<file path="config.mk">
export PLATFORM = ihp-sg13g2
export DESIGN_NAME = gpio_uart_tx_bridge
export DESIGN_NICKNAME = d
export VERILOG_FILES = /design/src/rtl/gpio_uart_pkg.sv /design/src/rtl/gpio_uart_fifo.sv /design/src/rtl/gpio_uart_tx_bridge.sv
export SDC_FILE = /design/constraint.sdc
export NUM_CORES = 1
export LEC_CHECK = 0
export ABC_CLOCK_PERIOD_IN_PS = 1600
export BUFFER_PORTS_ARGS = -buffer_cell sg13g2_buf_2
export CORE_MARGIN = 22
export CORE_UTILIZATION = 44
export DETAILED_ROUTE_END_ITERATION = 10
export PLACE_DENSITY = 0.66
export SLEW_MARGIN = 20
export SYNTH_ARGS = -nofsm -noshare
export SYNTH_HDL_FRONTEND = slang
export SYNTH_HIERARCHICAL = 1
export SYNTH_SLANG_ARGS = --single-unit
</file>
<file path="constraint.sdc">
create_clock -name clk -period 1.6 [get_ports clk]
set_input_delay 0.16 -clock clk [delete_from_list [all_inputs] [get_ports clk]]
set_output_delay 0.16 -clock clk [all_outputs]
set_load 0.005 [all_outputs]
</file>
<file path="src/rtl/gpio_uart_pkg.sv">
// Shared types and constants for the GPIO-to-UART transmit bridge.
// Optional feature macro: GPIO_UART_PARITY_EN (adds an even-parity bit per frame).
package gpio_uart_pkg;

    localparam int unsigned GPIO_DATA_WIDTH = 8;
    localparam int unsigned BIT_IDX_W       = $clog2(GPIO_DATA_WIDTH);

    localparam logic TX_IDLE_LEVEL = 1'b1;
    localparam logic START_LEVEL   = 1'b0;

    typedef enum logic [2:0] {
        IDLE   = 3'd0,
        START  = 3'd1,
        DATA   = 3'd2,
        PARITY = 3'd3,
        STOP   = 3'd4
    } tx_state_t;

endpackage

</file>
<file path="src/rtl/gpio_uart_fifo.sv">
// Small synchronous FIFO; a push into a full FIFO is still accepted when a pop
// happens in the same cycle. Flags and count are registered.
module gpio_uart_fifo #(
    parameter int unsigned DATA_WIDTH = 8,
    parameter int unsigned AW         = 2
) (
    input  logic                  clk,
    input  logic                  reset,
    input  logic                  push_i,
    input  logic                  pop_i,
    input  logic [DATA_WIDTH-1:0] wdata_i,
    output logic [DATA_WIDTH-1:0] head_c_o,
    output logic                  empty_o,
    output logic                  full_o,
    output logic [AW:0]           count_o
);

    localparam int unsigned DEPTH = 2 ** AW;
    localparam logic [AW:0] COUNT_FULL = (AW + 1)'(DEPTH);

    logic [DATA_WIDTH-1:0] mem_q [DEPTH];
    logic [AW-1:0]         wr_ptr_q;
    logic [AW-1:0]         rd_ptr_q;
    logic [AW:0]           count_q;
    logic [AW:0]           count_d;
    logic                  empty_q;
    logic                  full_q;
    logic                  do_push_c;
    logic                  do_pop_c;

    assign head_c_o = mem_q[rd_ptr_q];
    assign empty_o  = empty_q;
    assign full_o   = full_q;
    assign count_o  = count_q;

    // Accept/advance decisions and the resulting occupancy
    always_comb begin
        do_pop_c  = pop_i && !empty_q;
        do_push_c = push_i && (!full_q || do_pop_c);
        count_d   = count_q;
        if (do_push_c && !do_pop_c) begin
            count_d = count_q + (AW + 1)'(1);
        end else if (do_pop_c && !do_push_c) begin
            count_d = count_q - (AW + 1)'(1);
        end
    end

    // Storage array, written only on an accepted push
    always_ff @(posedge clk) begin
        if (do_push_c) begin
            mem_q[wr_ptr_q] <= wdata_i;
        end
    end

    // Pointers (wrap naturally at DEPTH) and registered flags
    always_ff @(posedge clk or posedge reset) begin
        if (reset) begin
            wr_ptr_q <= '0;
            rd_ptr_q <= '0;
            count_q  <= '0;
            empty_q  <= 1'b1;
            full_q   <= 1'b0;
        end else begin
            if (do_push_c) begin
                wr_ptr_q <= wr_ptr_q + AW'(1);
            end
            if (do_pop_c) begin
                rd_ptr_q <= rd_ptr_q + AW'(1);
            end
            count_q <= count_d;
            empty_q <= (count_d == '0);
            full_q  <= (count_d == COUNT_FULL);
        end
    end

endmodule

</file>
<file path="src/rtl/gpio_uart_tx_bridge.sv">
// Queues bytes stored to the GPIO port and serialises them as UART frames
// (8N1, or 8E1 when GPIO_UART_PARITY_EN is defined). Never back-pressures the
// core; a byte that finds the queue full is dropped and flagged in overflow.
module gpio_uart_tx_bridge
    import gpio_uart_pkg::*;
#(
    parameter int unsigned DATA_WIDTH = GPIO_DATA_WIDTH,
    parameter int unsigned CLK_DIV    = 434,
    parameter int unsigned FIFO_AW    = 2
) (
    input  logic                  clk,
    input  logic                  reset,
    input  logic                  wr_en,
    input  logic [DATA_WIDTH-1:0] wdata,
    output logic                  tx,
    output logic                  busy,
    output logic                  fifo_empty,
    output logic                  fifo_full,
    output logic [FIFO_AW:0]      fifo_count,
    output logic                  overflow
);

    localparam int unsigned BAUD_W = (CLK_DIV > 1) ? $clog2(CLK_DIV) : 1;
    localparam int unsigned IDX_W  = (DATA_WIDTH > 1) ? $clog2(DATA_WIDTH) : 1;
    localparam logic [BAUD_W-1:0] BAUD_LAST = BAUD_W'(CLK_DIV - 1);
    localparam logic [IDX_W-1:0]  IDX_LAST  = IDX_W'(DATA_WIDTH - 1);

    tx_state_t             state_q;
    logic [BAUD_W-1:0]     baud_q;
    logic [IDX_W-1:0]      bit_q;
    logic [DATA_WIDTH-1:0] shift_q;
    logic                  tx_q;
    logic                  busy_q;
    logic                  overflow_q;
    logic                  wr_q;
    logic [DATA_WIDTH-1:0] wdata_q;
`ifdef GPIO_UART_PARITY_EN
    logic                  parity_q;
`endif

    logic                  baud_tick_c;
    logic                  pop_c;
    logic [DATA_WIDTH-1:0] fifo_head;

    assign tx       = tx_q;
    assign busy     = busy_q;
    assign overflow = overflow_q;

    assign baud_tick_c = (baud_q == BAUD_LAST);
    assign pop_c = !fifo_empty &&
                   ((state_q == IDLE) || ((state_q == STOP) && baud_tick_c));

    gpio_uart_fifo #(
        .DATA_WIDTH (DATA_WIDTH),
        .AW         (FIFO_AW)
    ) u_fifo (
        .clk      (clk),
        .reset    (reset),
        .push_i   (wr_q),
        .pop_i    (pop_c),
        .wdata_i  (wdata_q),
        .head_c_o (fifo_head),
        .empty_o  (fifo_empty),
        .full_o   (fifo_full),
        .count_o  (fifo_count)
    );

    // Register the GPIO strobe; a dropped write latches the sticky overflow flag
    always_ff @(posedge clk or posedge reset) begin
        if (reset) begin
            wr_q       <= 1'b0;
            wdata_q    <= '0;
            overflow_q <= 1'b0;
        end else begin
            wr_q <= wr_en;
            if (wr_en) begin
                wdata_q <= wdata;
            end
            if (wr_q && fifo_full && !pop_c) begin
                overflow_q <= 1'b1;
            end
        end
    end

    // Frame sequencer: baud counter, bit index, shift register and registered tx
    always_ff @(posedge clk or posedge reset) begin
        if (reset) begin
            state_q  <= IDLE;
            baud_q   <= '0;
            bit_q    <= '0;
            shift_q  <= '0;
            tx_q     <= TX_IDLE_LEVEL;
            busy_q   <= 1'b0;
`ifdef GPIO_UART_PARITY_EN
            parity_q <= 1'b0;
`endif
        end else begin
            case (state_q)
                IDLE: begin
                    baud_q <= '0;
                    if (pop_c) begin
                        shift_q  <= fifo_head;
`ifdef GPIO_UART_PARITY_EN
                        parity_q <= ^fifo_head;
`endif
                        state_q  <= START;
                        tx_q     <= START_LEVEL;
                        busy_q   <= 1'b1;
                    end
                end
                START: begin
                    if (baud_tick_c) begin
                        baud_q  <= '0;
                        bit_q   <= '0;
                        state_q <= DATA;
                        tx_q    <= shift_q[0];
                    end else begin
                        baud_q <= baud_q + BAUD_W'(1);
                    end
                end
                DATA: begin
                    if (baud_tick_c) begin
                        baud_q  <= '0;
                        shift_q <= shift_q >> 1;
                        if (bit_q == IDX_LAST) begin
`ifdef GPIO_UART_PARITY_EN
                            state_q <= PARITY;
                            tx_q    <= parity_q;
`else
                            state_q <= STOP;
                            tx_q    <= TX_IDLE_LEVEL;
`endif
                        end else begin
                            bit_q <= bit_q + IDX_W'(1);
                            tx_q  <= shift_q[1];
                        end
                    end else begin
                        baud_q <= baud_q + BAUD_W'(1);
                    end
                end
`ifdef GPIO_UART_PARITY_EN
                PARITY: begin
                    if (baud_tick_c) begin
                        baud_q  <= '0;
                        state_q <= STOP;
                        tx_q    <= TX_IDLE_LEVEL;
                    end else begin
                        baud_q <= baud_q + BAUD_W'(1);
                    end
                end
`endif
                STOP: begin
                    if (baud_tick_c) begin
                        baud_q <= '0;
                        if (pop_c) begin
                            // Back-to-back frame: straight into the next start bit
                            shift_q  <= fifo_head;
`ifdef GPIO_UART_PARITY_EN
                            parity_q <= ^fifo_head;
`endif
                            state_q  <= START;
                            tx_q     <= START_LEVEL;
                        end else begin
                            state_q <= IDLE;
                            tx_q    <= TX_IDLE_LEVEL;
                            busy_q  <= 1'b0;
                        end
                    end else begin
                        baud_q <= baud_q + BAUD_W'(1);
                    end
                end
                default: begin
                    state_q <= IDLE;
                    baud_q  <= '0;
                    tx_q    <= TX_IDLE_LEVEL;
                    busy_q  <= 1'b0;
                end
            endcase
        end
    end

endmodule

</file>
==> flow_metrics.tcl, run 1 <==
set metrics [dict create \
    crit_arrival_ps 1680 \
    fanout_violations 1 \
    clkLatencyLatePin_ps 330 \
    cts.sinks 76 \
    total_power_mw 6.66 \
    min_path_type "primary input to flop" \
    grt_pass1_wl_um 14600 \
    synth_area_um2 6540 \
    finalMaxSlewViolations 0 \
    wl_metal4_um 99 \
    antenna_found_initial 0 \
    power_frac_seq_pct 58.3 \
    syn2layout_area_growth_pct 14.4 \
    clkPwrFrac_pct 18.7 \
    final-hold-violation-count 0 \
    setup_ws_ps 137 \
    dp_hpwl_um 6480 \
    cts-root-buf "buf_4" \
    worst_pin_slew_ps 271 \
    power_per_cell_area_nw_per_um2 890 \
    grt_start_max_net_pins 17 \
    fill_cells 801 \
    die_w_um 166 \
    synthTopCellsByArea "dfrbpq_1 57%, mux2_1 14%, mux4_1 4.7%, nor2_1 2.4%, xnor2_1 2.4%" \
    start_util_pct 44.5 \
    violations "fanout limit" \
    drt-metal2-wl_um 4920 \
    ys_ff_latch 76 \
    place_inst 345 \
    synth_cells 283 \
    vdd_ir_drop_max_v 0.0121 \
    port_buffers 18 \
    rsz0062_at_grt "false" \
    nWellTaps 0 \
    leakage_nw 498 \
    critPathMaxFanout 8 \
    die_h_um 166 \
    grt_util_all_layers_pct 4.67 \
    startpoint_type "flop" \
    dr.pass1.iters 4 \
    ant_nets 0 \
    route.detailed.drc 0 \
    synth_area_leader_cell "dfrbpq_1" \
    switching_share_pct 19.9 \
    nets 383 \
    syn_area_per_cell_um2 23.1 \
    synthSimpleGateAreaFrac_pct 10.9 \
    cp.required_ps 1820 \
    num_rows 32 \
    synth_comb_area_leader "multiplexers" \
    viasPerCell 5.89 \
    internal_power_mw 5.33 \
    gp_congestion 0.477 \
    cp-end-kind "flop" \
    boundaryPins 19 \
    path_class "flop to flop" \
    mostFrequentLayoutCells "76 x dfrbpq_1, 52 x mux2_1, 32 x tiehi, 22 x nor2_1, 22 x buf_2" \
    layout_commonest_cell "dfrbpq_1" \
    setup_viol 0 \
    antennaDiodeCount 0 \
    finalCritPeriodShare_pct 91.4 \
    cts_max_level 4 \
    dp_slack_ps -11.5 \
    synthMuxAreaShare_pct 21.2 \
    synthFlopType "dfrbpq_1" \
    synth_top_area_share_pct 57.0 \
    maxCapViolCount 0 \
    yosys_warnings 4 \
    vias 2201 \
    die_area_um2 27500 \
    utilization_pct 50.9 \
    core_region_area_um2 14700 \
    synth-seq-area-share_pct 57.0 \
    cts_buffer_depth 2 \
    instances_no_fill 374 \
    synth_xor_area_share_pct 3.55 \
    cts_buffers 17 \
    clk_pin_slew_ps 30 \
    fmaxAchievable_ghz 0.684 \
    cts_tree "built" \
    relSlewSlack_pct 89.2 \
    drive_gt1_share_pct 15.8 \
    grt_pass1_vias 2314 \
    outcome "finished with violations" \
    ys_types 34 \
    wl_per_cell_um 23.9 \
    finClkSkew_ps 4.92 \
    drt_iter0_markers 126 \
    grt-ovfl-total 0 \
    synth-compound-area-share_pct 3.44 \
    wl_um 8950 \
    power.switching_mw 1.33 \
    min_period_ps 1460 \
    wl_metal3_um 3930 \
    combPwrFrac_pct 23.0 \
]
## cells in the mapped netlist (4+ instances only)
library cell	instances
nand3_1	5
mux2_2	7
mux4_1	8
xnor2_1	11
dfrbpq_1	76
and2_1	6
a21oi_1	10
nor3_1	4
buf_4	6
nand2b_1	6
nor2b_1	8
xor2_1	5
nand2_1	7
o21ai_1	6
mux2_1	52
inv_1	13
nor2_1	22
## worst max-delay path: stages (launching register included)
cell and delay [ps]:
dfrbpq_1 200, and2_1 110, nand4_1 160, and2_1 150, nor2b_2 70, nand2_2 70
a21oi_2 130, and3_2 260, mux2_1 190
## power by group through the flow
| stage | clock, mW | combinational (mW) | sequential [mW] |
|---|---|---|---|
| floorplan | 0 | 1.26 | 3.82 |
| global placement | 0 | 1.49 | 3.90 |
| detailed placement | 0 | 1.52 | 3.92 |
| CTS | 1.27 | 1.52 | 3.90 |
| global route | 1.35 | 1.66 | 3.95 |
| finish | 1.24 | 1.53 | 3.88 |
## cell families after synthesis
family,count (synthesis)
simple gates,76
other cells,1
flops,76
compound gates,22
xor+xnor,16
mux,67
buf+inv,25
## area by class of cell
cell class	count	area, µm²	area share, %
multi-input combinational	181	2560	34.2
sequential	76	3720	49.8
clock buffer	17	392	5.24
clock inverter	4	21.8	0.291
tie	32	232	3.11
timing repair buffer	51	481	6.43
inverter	13	70.8	0.946
## registers in the layout, summed over array words and instances (netlist names)
signal           flops
u_fifo/full_o        1
u_fifo/mem_q        32
baud_q               9
shift_q              8
state_q              3
u_fifo/rd_ptr_q      2
busy                 1
u_fifo/empty_o       1
bit_q                3
tx                   1
wdata_q              8
wr_q                 1
u_fifo/wr_ptr_q      2
u_fifo/count_o       3
overflow             1
## worst paths after layout
check | cells after the start | start | slack [ps] | to
min in group asynchronous | 2 | reset | 70 | u_fifo/count_o[1]
max | 8 | baud_q[5] | 140 | u_fifo/mem_q[3][4]
max in group asynchronous | 4 | reset | 1010 | baud_q[1]
max reg2reg | 8 | baud_q[5] | 140 | u_fifo/mem_q[3][4]
min reg2reg | 2 | overflow | 280 | overflow
min | 2 | wdata[1] | 30 | wdata_q[1]
## layer usage
| metal | GRT usage [%] | part of all wire [%] |
|---|---|---|
| Metal4 | 0 | 1.1 |
| Metal3 | 7.43 | 44 |
| Metal5 | 0 | 0 |
| Metal2 | 11.7 | 55 |
## stage by stage
stage	hold slack [ps]	cell area (µm²)	TNS, ps
detailed placement	276	6930	-62.0
global placement	273	6930	0
floorplan	192	6760	0
CTS	0.887	7340	0
finish	29.3	7480	0
global route	7.49	7480	0
## timing repair
| action | CTS | global route |
|---|---|---|
| hold buffers | 0 | 7 |
| pin swaps | 0 | 4 |
| setup buffers | 0 | 1 |
| endpoints found under the setup margin | 8 | 31 |
| resized for setup | 1 | 4 |
| hold endpoints to repair | 0 | 7 |
(Power assumes the default switching activity.)
==> inputs of run 2 (changes only) <==
--- a/config.mk
+++ b/config.mk
@@ -14,5 +14,4 @@
 export SLEW_MARGIN = 20
 export SYNTH_ARGS = -nofsm -noshare
 export SYNTH_HDL_FRONTEND = slang
-export SYNTH_HIERARCHICAL = 1
 export SYNTH_SLANG_ARGS = --single-unit
==> run 2 against run 1 <==
Effect of this change: hold slack got worse by 10 ps; critical path type unchanged; the run still ends with fanout limit unresolved; core utilization grew 0.62 points; combinational power fell by 25%.
==> flow_metrics.tcl, run 2 <==
set metrics [dict create \
    cp-endpoint "u_fifo.mem_q[2][2]" \
    grt_pass1_wl_um 16000 \
    cts.sinks 76 \
    power_per_cell_area_nw_per_um2 808 \
    nWellTaps 0 \
    final-hold-violation-count 0 \
    fanout_violations 1 \
    wl_um 9660 \
    antennaDiodeCount 0 \
    mostFrequentLayoutCells "76 x dfrbpq_1, 58 x mux2_1, 32 x tiehi, 22 x buf_2, 22 x buf_1" \
    drive_gt1_share_pct 12.3 \
    setup_ws_ps 140 \
    num_rows 32 \
    cts_tree "built" \
    min_path_type "primary input to flop" \
    cts_buffer_depth 2 \
    ant_nets 0 \
    ff2ff_setup_slack_ps 140 \
    startpoint "baud_q[4]" \
    min_period_ps 1460 \
    synth_top_area_share_pct 57.1 \
    boundaryPins 19 \
    die_area_um2 27500 \
    violations "fanout limit" \
    vias 2317 \
    synth.most_common_cell "dfrbpq_1" \
    cts_buffers 17 \
    synth_area_leader_cell "dfrbpq_1" \
    finalMaxSlewViolations 0 \
    core_region_area_um2 14700 \
    wl_per_cell_um 25.3 \
    dp_slack_ps 150 \
    regMostFlops "u_fifo.mem_q" \
    grt_util_all_layers_pct 5.03 \
    setup_viol 0 \
    startpoint_type "flop" \
    relSlewSlack_pct 84.4 \
    syn_area_per_cell_um2 22.8 \
    ys_types 32 \
    grt_pass1_vias 2517 \
    gp_congestion 0.476 \
    cp-end-kind "flop" \
    nets 390 \
    viasPerCell 6.08 \
    synthTopCellsByArea "dfrbpq_1 57%, mux2_1 16%, mux4_1 4.7%, xnor2_1 2.2%, nand2_1 1.6%" \
    synth_area_um2 6520 \
    ys_ff_latch 76 \
    fin_setup_tns_ps 0 \
    die_w_um 166 \
    port_buffers 18 \
    clkLatencyLatePin_ps 330 \
    cts_max_level 4 \
    finClkSkew_ps 3.13 \
    multi_input_area_um2 2650 \
    cts_setup_buffers 0 \
    crit_arrival_ps 1670 \
    grt-ovfl-total 0 \
    outcome "finished with violations" \
    dp_hpwl_um 7090 \
    start_util_pct 44.4 \
    finalCritPeriodShare_pct 91.3 \
    synthFlopType "dfrbpq_1" \
    cts-root-buf "buf_4" \
    dr.pass1.iters 4 \
    yosys_warnings 1 \
    rr_worst_depth 7 \
    route.detailed.drc 0 \
    grt_start_max_net_pins 17 \
    antenna_found_initial 0 \
    cp.required_ps 1810 \
    clk_pin_slew_ps 30 \
    largest_register_ffs 32 \
    die_h_um 166 \
    critPathMaxFanout 8 \
    synth_common_cells "76 x dfrbpq_1, 58 x mux2_1, 14 x nand2_1, 13 x nor2_1, 11 x inv_1" \
    r2r_start "baud_q[4]" \
    layout_commonest_cell "dfrbpq_1" \
    fill_cells 801 \
    reg2reg_to "u_fifo.mem_q[2][2]" \
    rsz0062_at_grt "false" \
    vdd_ir_drop_max_v 0.00850 \
    largestRegisters "u_fifo.mem_q: 32 flops, baud_q: 9 flops" \
    register_area_um2 3720 \
    maxCapViolCount 0 \
    leakage_nw 491 \
    syn2layout_area_growth_pct 16.1 \
    synth_cells 286 \
    fmaxAchievable_ghz 0.685 \
    path_class "flop to flop" \
    worst_pin_slew_ps 392 \
    drt_iter0_markers 117 \
    synth-seq-area-share_pct 57.1 \
]
[run 2: cell count changes after synthesis, moves of 4 or more]
cell,delta
nand2_1,+7
mux2_1,+6
or3_1,+5
a22oi_1,+5
nor2_1,-9
mux2_2,-7
buf_1,+5
buf_4,-4
[run 2: timing repair]
item	CTS	global route
gates resized for setup	0	0
hold buffers	2	6
hold endpoints to repair	2	6
[run 2: worst min path at each step]
stage              from    endpoint  slack, ps  cells after the start
5_1_grt        wdata[0]  wdata_q[0]          2                      2
2_1_floorplan     wr_en        wr_q        190                      0
3_5_place_dp      wr_en        wr_q        260                      1
4_1_cts        wdata[4]  wdata_q[4]          2                      2
3_3_place_gp      wr_en        wr_q        260                      1
6_report       wdata[0]  wdata_q[0]         20                      2
[run 2: logic make-up after synthesis]
kind of cell | count (synthesis) | share of synthesized area (%)
simple gates | 78 | 11.7
flops | 76 | 57.1
mux | 66 | 20.8
compound gates | 31 | 5.03
buf+inv | 20 | 2.14
xor+xnor | 14 | 3.12
other cells | 1 | 0.111
[run 2: power breakdown]
group	total [mW]	internal (mW)	switching, mW
logic	1.15	0.729	0.424
clock network	1.24	0.760	0.483
registers	3.72	3.43	0.293
[run 2: final cells by class]
cell class / count / area share [%]
clock buffers: 17 / 5.18
multi-input cells: 189 / 35.0
flip-flops and latches: 76 / 49.2
repair buffers: 52 / 6.47
clock inverters: 4 / 0.288
tie cells: 32 / 3.07
inverters: 11 / 0.791
[run 2: metrics by stage]
| stage | utilization (%) | area (µm²) | instances | hold WS (ps) | power [mW] |
|---|---|---|---|---|---|
| 2_1_floorplan | - | 6750 | 317 | 192 | 4.57 |
| 3_3_place_gp | 47.8 | 7030 | 352 | 258 | 4.86 |
| 5_1_grt | 51.5 | 7570 | 381 | 1.74 | 6.40 |
| 3_5_place_dp | 47.8 | 7030 | 352 | 258 | 4.90 |
| 4_1_cts | 50.9 | 7470 | 375 | 2.07 | 6.16 |
| 6_report | 51.5 | 7570 | 381 | 19.0 | 6.12 |
[run 2: layer usage]
| metal | share of wire [%] | wire length, µm | track usage, % | up-vias |
|---|---|---|---|---|
| Metal1 | - | - | - | 1252 |
| Metal2 | 54 | 5240 | 12.5 | 1035 |
| Metal3 | 45 | 4310 | 8.17 | 30 |
| Metal4 | 1.1 | 108 | 0 | 0 |
| Metal5 | 0 | 0 | 0 | - |
[run 2: worst max-delay path, stage by stage (launching register included)]
cell,delay [ps]
dfrbpq_1,230
and3_1,170
and4_1,160
a221oi_1,90
buf_1,190
nor4_2,120
buf_2,200
mux2_1,190
==> inputs of run 3 (changes only) <==
--- a/config.mk
+++ b/config.mk
@@ -5,10 +5,12 @@
 export SDC_FILE = /design/constraint.sdc
 export NUM_CORES = 1
 export LEC_CHECK = 0
+export ABC_AREA = 1
 export ABC_CLOCK_PERIOD_IN_PS = 1600
 export BUFFER_PORTS_ARGS = -buffer_cell sg13g2_buf_2
 export CORE_MARGIN = 22
 export CORE_UTILIZATION = 44
+export CTS_CLUSTER_DIAMETER = 60
 export DETAILED_ROUTE_END_ITERATION = 10
 export PLACE_DENSITY = 0.66
 export SLEW_MARGIN = 20
==> run 3 against run 2 <==
Effect of this change: the run still ends with fanout limit unresolved; sequential power about the same; count of clock-buffer cells in the layout unchanged; clock skew up 5.2 ps; combinational power up 47%; first-iteration DRC count down 26%; register-to-register slack better by 30 ps; synthesized cell count up 46%; critical endpoint is now u_fifo.mem_q[0][1]; highest routed layer unchanged.
==> flow_metrics.tcl, run 3 <==
set metrics [dict create \
    ant_nets 0 \
    drive_gt1_share_pct 11.7 \
    crit_arrival_ps 1630 \
    fanout_violations 1 \
    instances_no_fill 515 \
    port_buffers 18 \
    drt_iter0_markers 86 \
    gp_congestion 0.476 \
    syn_area_per_cell_um2 15.7 \
    leakage_nw 484 \
    fmaxAchievable_ghz 0.698 \
    path_class "flop to flop" \
    grt-ovfl-total 0 \
    place_inst 485 \
    utilization_pct 51.7 \
    synthTopCellsByArea "dfrbpq_1 57%, o21ai_1 11%, nand2_1 8.0%, inv_1 5.2%, a21oi_1 2.9%" \
    synth_cells 417 \
    synth_common_cells "76 x dfrbpq_1, 76 x o21ai_1, 72 x nand2_1, 63 x inv_1, 23 x nor2_1" \
    dp_hpwl_um 7630 \
    outcome "finished with violations" \
    cts_max_level 4 \
    synth-seq-area-share_pct 56.9 \
    cpPeakStageDelay_ps 220 \
    finalCritPeriodShare_pct 89.5 \
    final_area_um2 7600 \
    cts_buffer_depth 2 \
    maxCapViolCount 0 \
    worst_pin_slew_ps 270 \
    place_area_um2 7040 \
    grt_pass1_wl_um 16800 \
    viasPerCell 5.39 \
    regMostFlops "u_fifo.mem_q" \
    ys_types 27 \
    power_per_cell_area_nw_per_um2 872 \
    synth_area_um2 6550 \
    vdd_ir_drop_max_v 0.0111 \
    cp-end-kind "flop" \
    core_region_area_um2 14700 \
    relSlewSlack_pct 89.2 \
    cts_setup_buffers 0 \
    grt_util_all_layers_pct 5.22 \
    clkLatencyLatePin_ps 340 \
    crit_slowest_cell "dfrbpq_1" \
    dp_slack_ps 171 \
    die_area_um2 27600 \
    route.detailed.drc 0 \
    cts_buffers 17 \
    setup_ws_ps 168 \
    finClkSkew_ps 8.31 \
    rsz0062_at_grt "false" \
    violations "fanout limit" \
    ys_ff_latch 76 \
    min_period_ps 1430 \
    start_util_pct 44.6 \
    largest_register_ffs 32 \
    fin_setup_tns_ps 0 \
    nWellTaps 0 \
    boundaryPins 19 \
    final-hold-violation-count 0 \
    cts.sinks 76 \
    antenna_found_initial 0 \
    die_w_um 166 \
    path_common_cell "nand2_2" \
    worst-path-buf-inv 1 \
    path_delay_family "simple AND/OR/NAND/NOR gates" \
    synthFlopType "dfrbpq_1" \
    rr_worst_depth 11 \
    grt_start_max_net_pins 17 \
    wl_per_cell_um 19.1 \
    vias 2777 \
    critPathMaxFanout 8 \
    yosys_warnings 1 \
    fill_cells 834 \
    num_rows 32 \
    synth_area_leader_cell "dfrbpq_1" \
    mostFrequentLayoutCells "76 x o21ai_1, 76 x dfrbpq_1, 72 x nand2_1, 67 x inv_1, 32 x tiehi" \
    antennaDiodeCount 0 \
    grt_pass1_vias 2924 \
    min_path_type "primary input to asynchronous set/reset pin" \
    nets 524 \
    cts-root-buf "buf_4" \
    finalMaxSlewViolations 0 \
    setup_viol 0 \
    clk_pin_slew_ps 30 \
    cp.required_ps 1800 \
    cts_tree "built" \
    largestRegisters "u_fifo.mem_q: 32 flops, baud_q: 9 flops" \
    startpoint_type "flop" \
    cp.depth 11 \
    wl_um 9840 \
    die_h_um 166 \
    syn2layout_area_growth_pct 16.1 \
    dr.pass1.iters 4 \
    cp_cell_sequence "nand2_2 > nor2_2 > nand3_1 > nand2_2 > nand2_2 > nand2_2 > nand2_2 > nor3_2 > buf_1 > nand2_1 > o21ai_1" \
    synth_top_area_share_pct 56.9 \
]
-- run 3: path summary, 6_finish.rpt --
path                                         start            endpoint  slack (ps)
worst max-delay path                     baud_q[0]  u_fifo.mem_q[0][1]         170
worst min-delay path                         reset                wr_q         140
worst max register to register           baud_q[0]  u_fifo.mem_q[0][1]         170
worst min register to register  u_fifo.mem_q[3][7]  u_fifo.mem_q[3][7]         290
max in group asynchronous                    reset          shift_q[1]         990
min in group clk                u_fifo.mem_q[3][7]  u_fifo.mem_q[3][7]         290
-- run 3: per-stage QoR --
stage | power, mW | hold slack [ps]
3_5_place_dp | 5.39 | 278
2_1_floorplan | 4.93 | 192
6_report | 6.63 | 139
4_1_cts | 6.68 | 130
3_3_place_gp | 5.34 | 278
5_1_grt | 7.06 | 134
-- run 3: kinds of logic after synthesis --
| logic type | Yosys count | synth area share, % |
|---|---|---|
| other | 1 | 0.111 |
| muxes | 1 | 0.277 |
| xor gates and xnor gates | 5 | 1.11 |
| DFF | 76 | 56.9 |
| buffers and inverters | 78 | 7.70 |
| and+or+nand+nor | 155 | 19.8 |
| AOI/OAI and AO/OA | 101 | 14.1 |
-- run 3: timing repair --
item | in CTS | in global routing
endpoints found under the hold margin | 9 | 0
resized for setup | 0 | 1
hold buffers | 9 | 0
endpoints found under the setup margin | 0 | 2
-- run 3: area by class of cell --
cell class	count	area [µm²]	area share (%)
Multi-Input combinational cell	262	2310	30.4
Inverter	64	354	4.66
Timing Repair Buffer	60	564	7.42
Clock buffer	17	392	5.16
Clock inverter	4	21.8	0.286
Tie cell	32	232	3.06
Sequential cell	76	3720	49.0
-- run 3: per-layer routing --
metal	wire, µm	GRT usage, %	vias to the layer above
Metal5	0	0	-
Metal4	105	0	0
Metal3	4200	8.24	35
Metal2	5540	13.2	1166
Metal1	-	-	1576
-- run 3: where the power goes --
part	internal, mW	total, mW	switching [mW]
Sequential	3.47	3.69	0.224
Combinational	0.644	1.69	1.04
Clock	0.760	1.25	0.490
Total	4.87	6.63	1.76
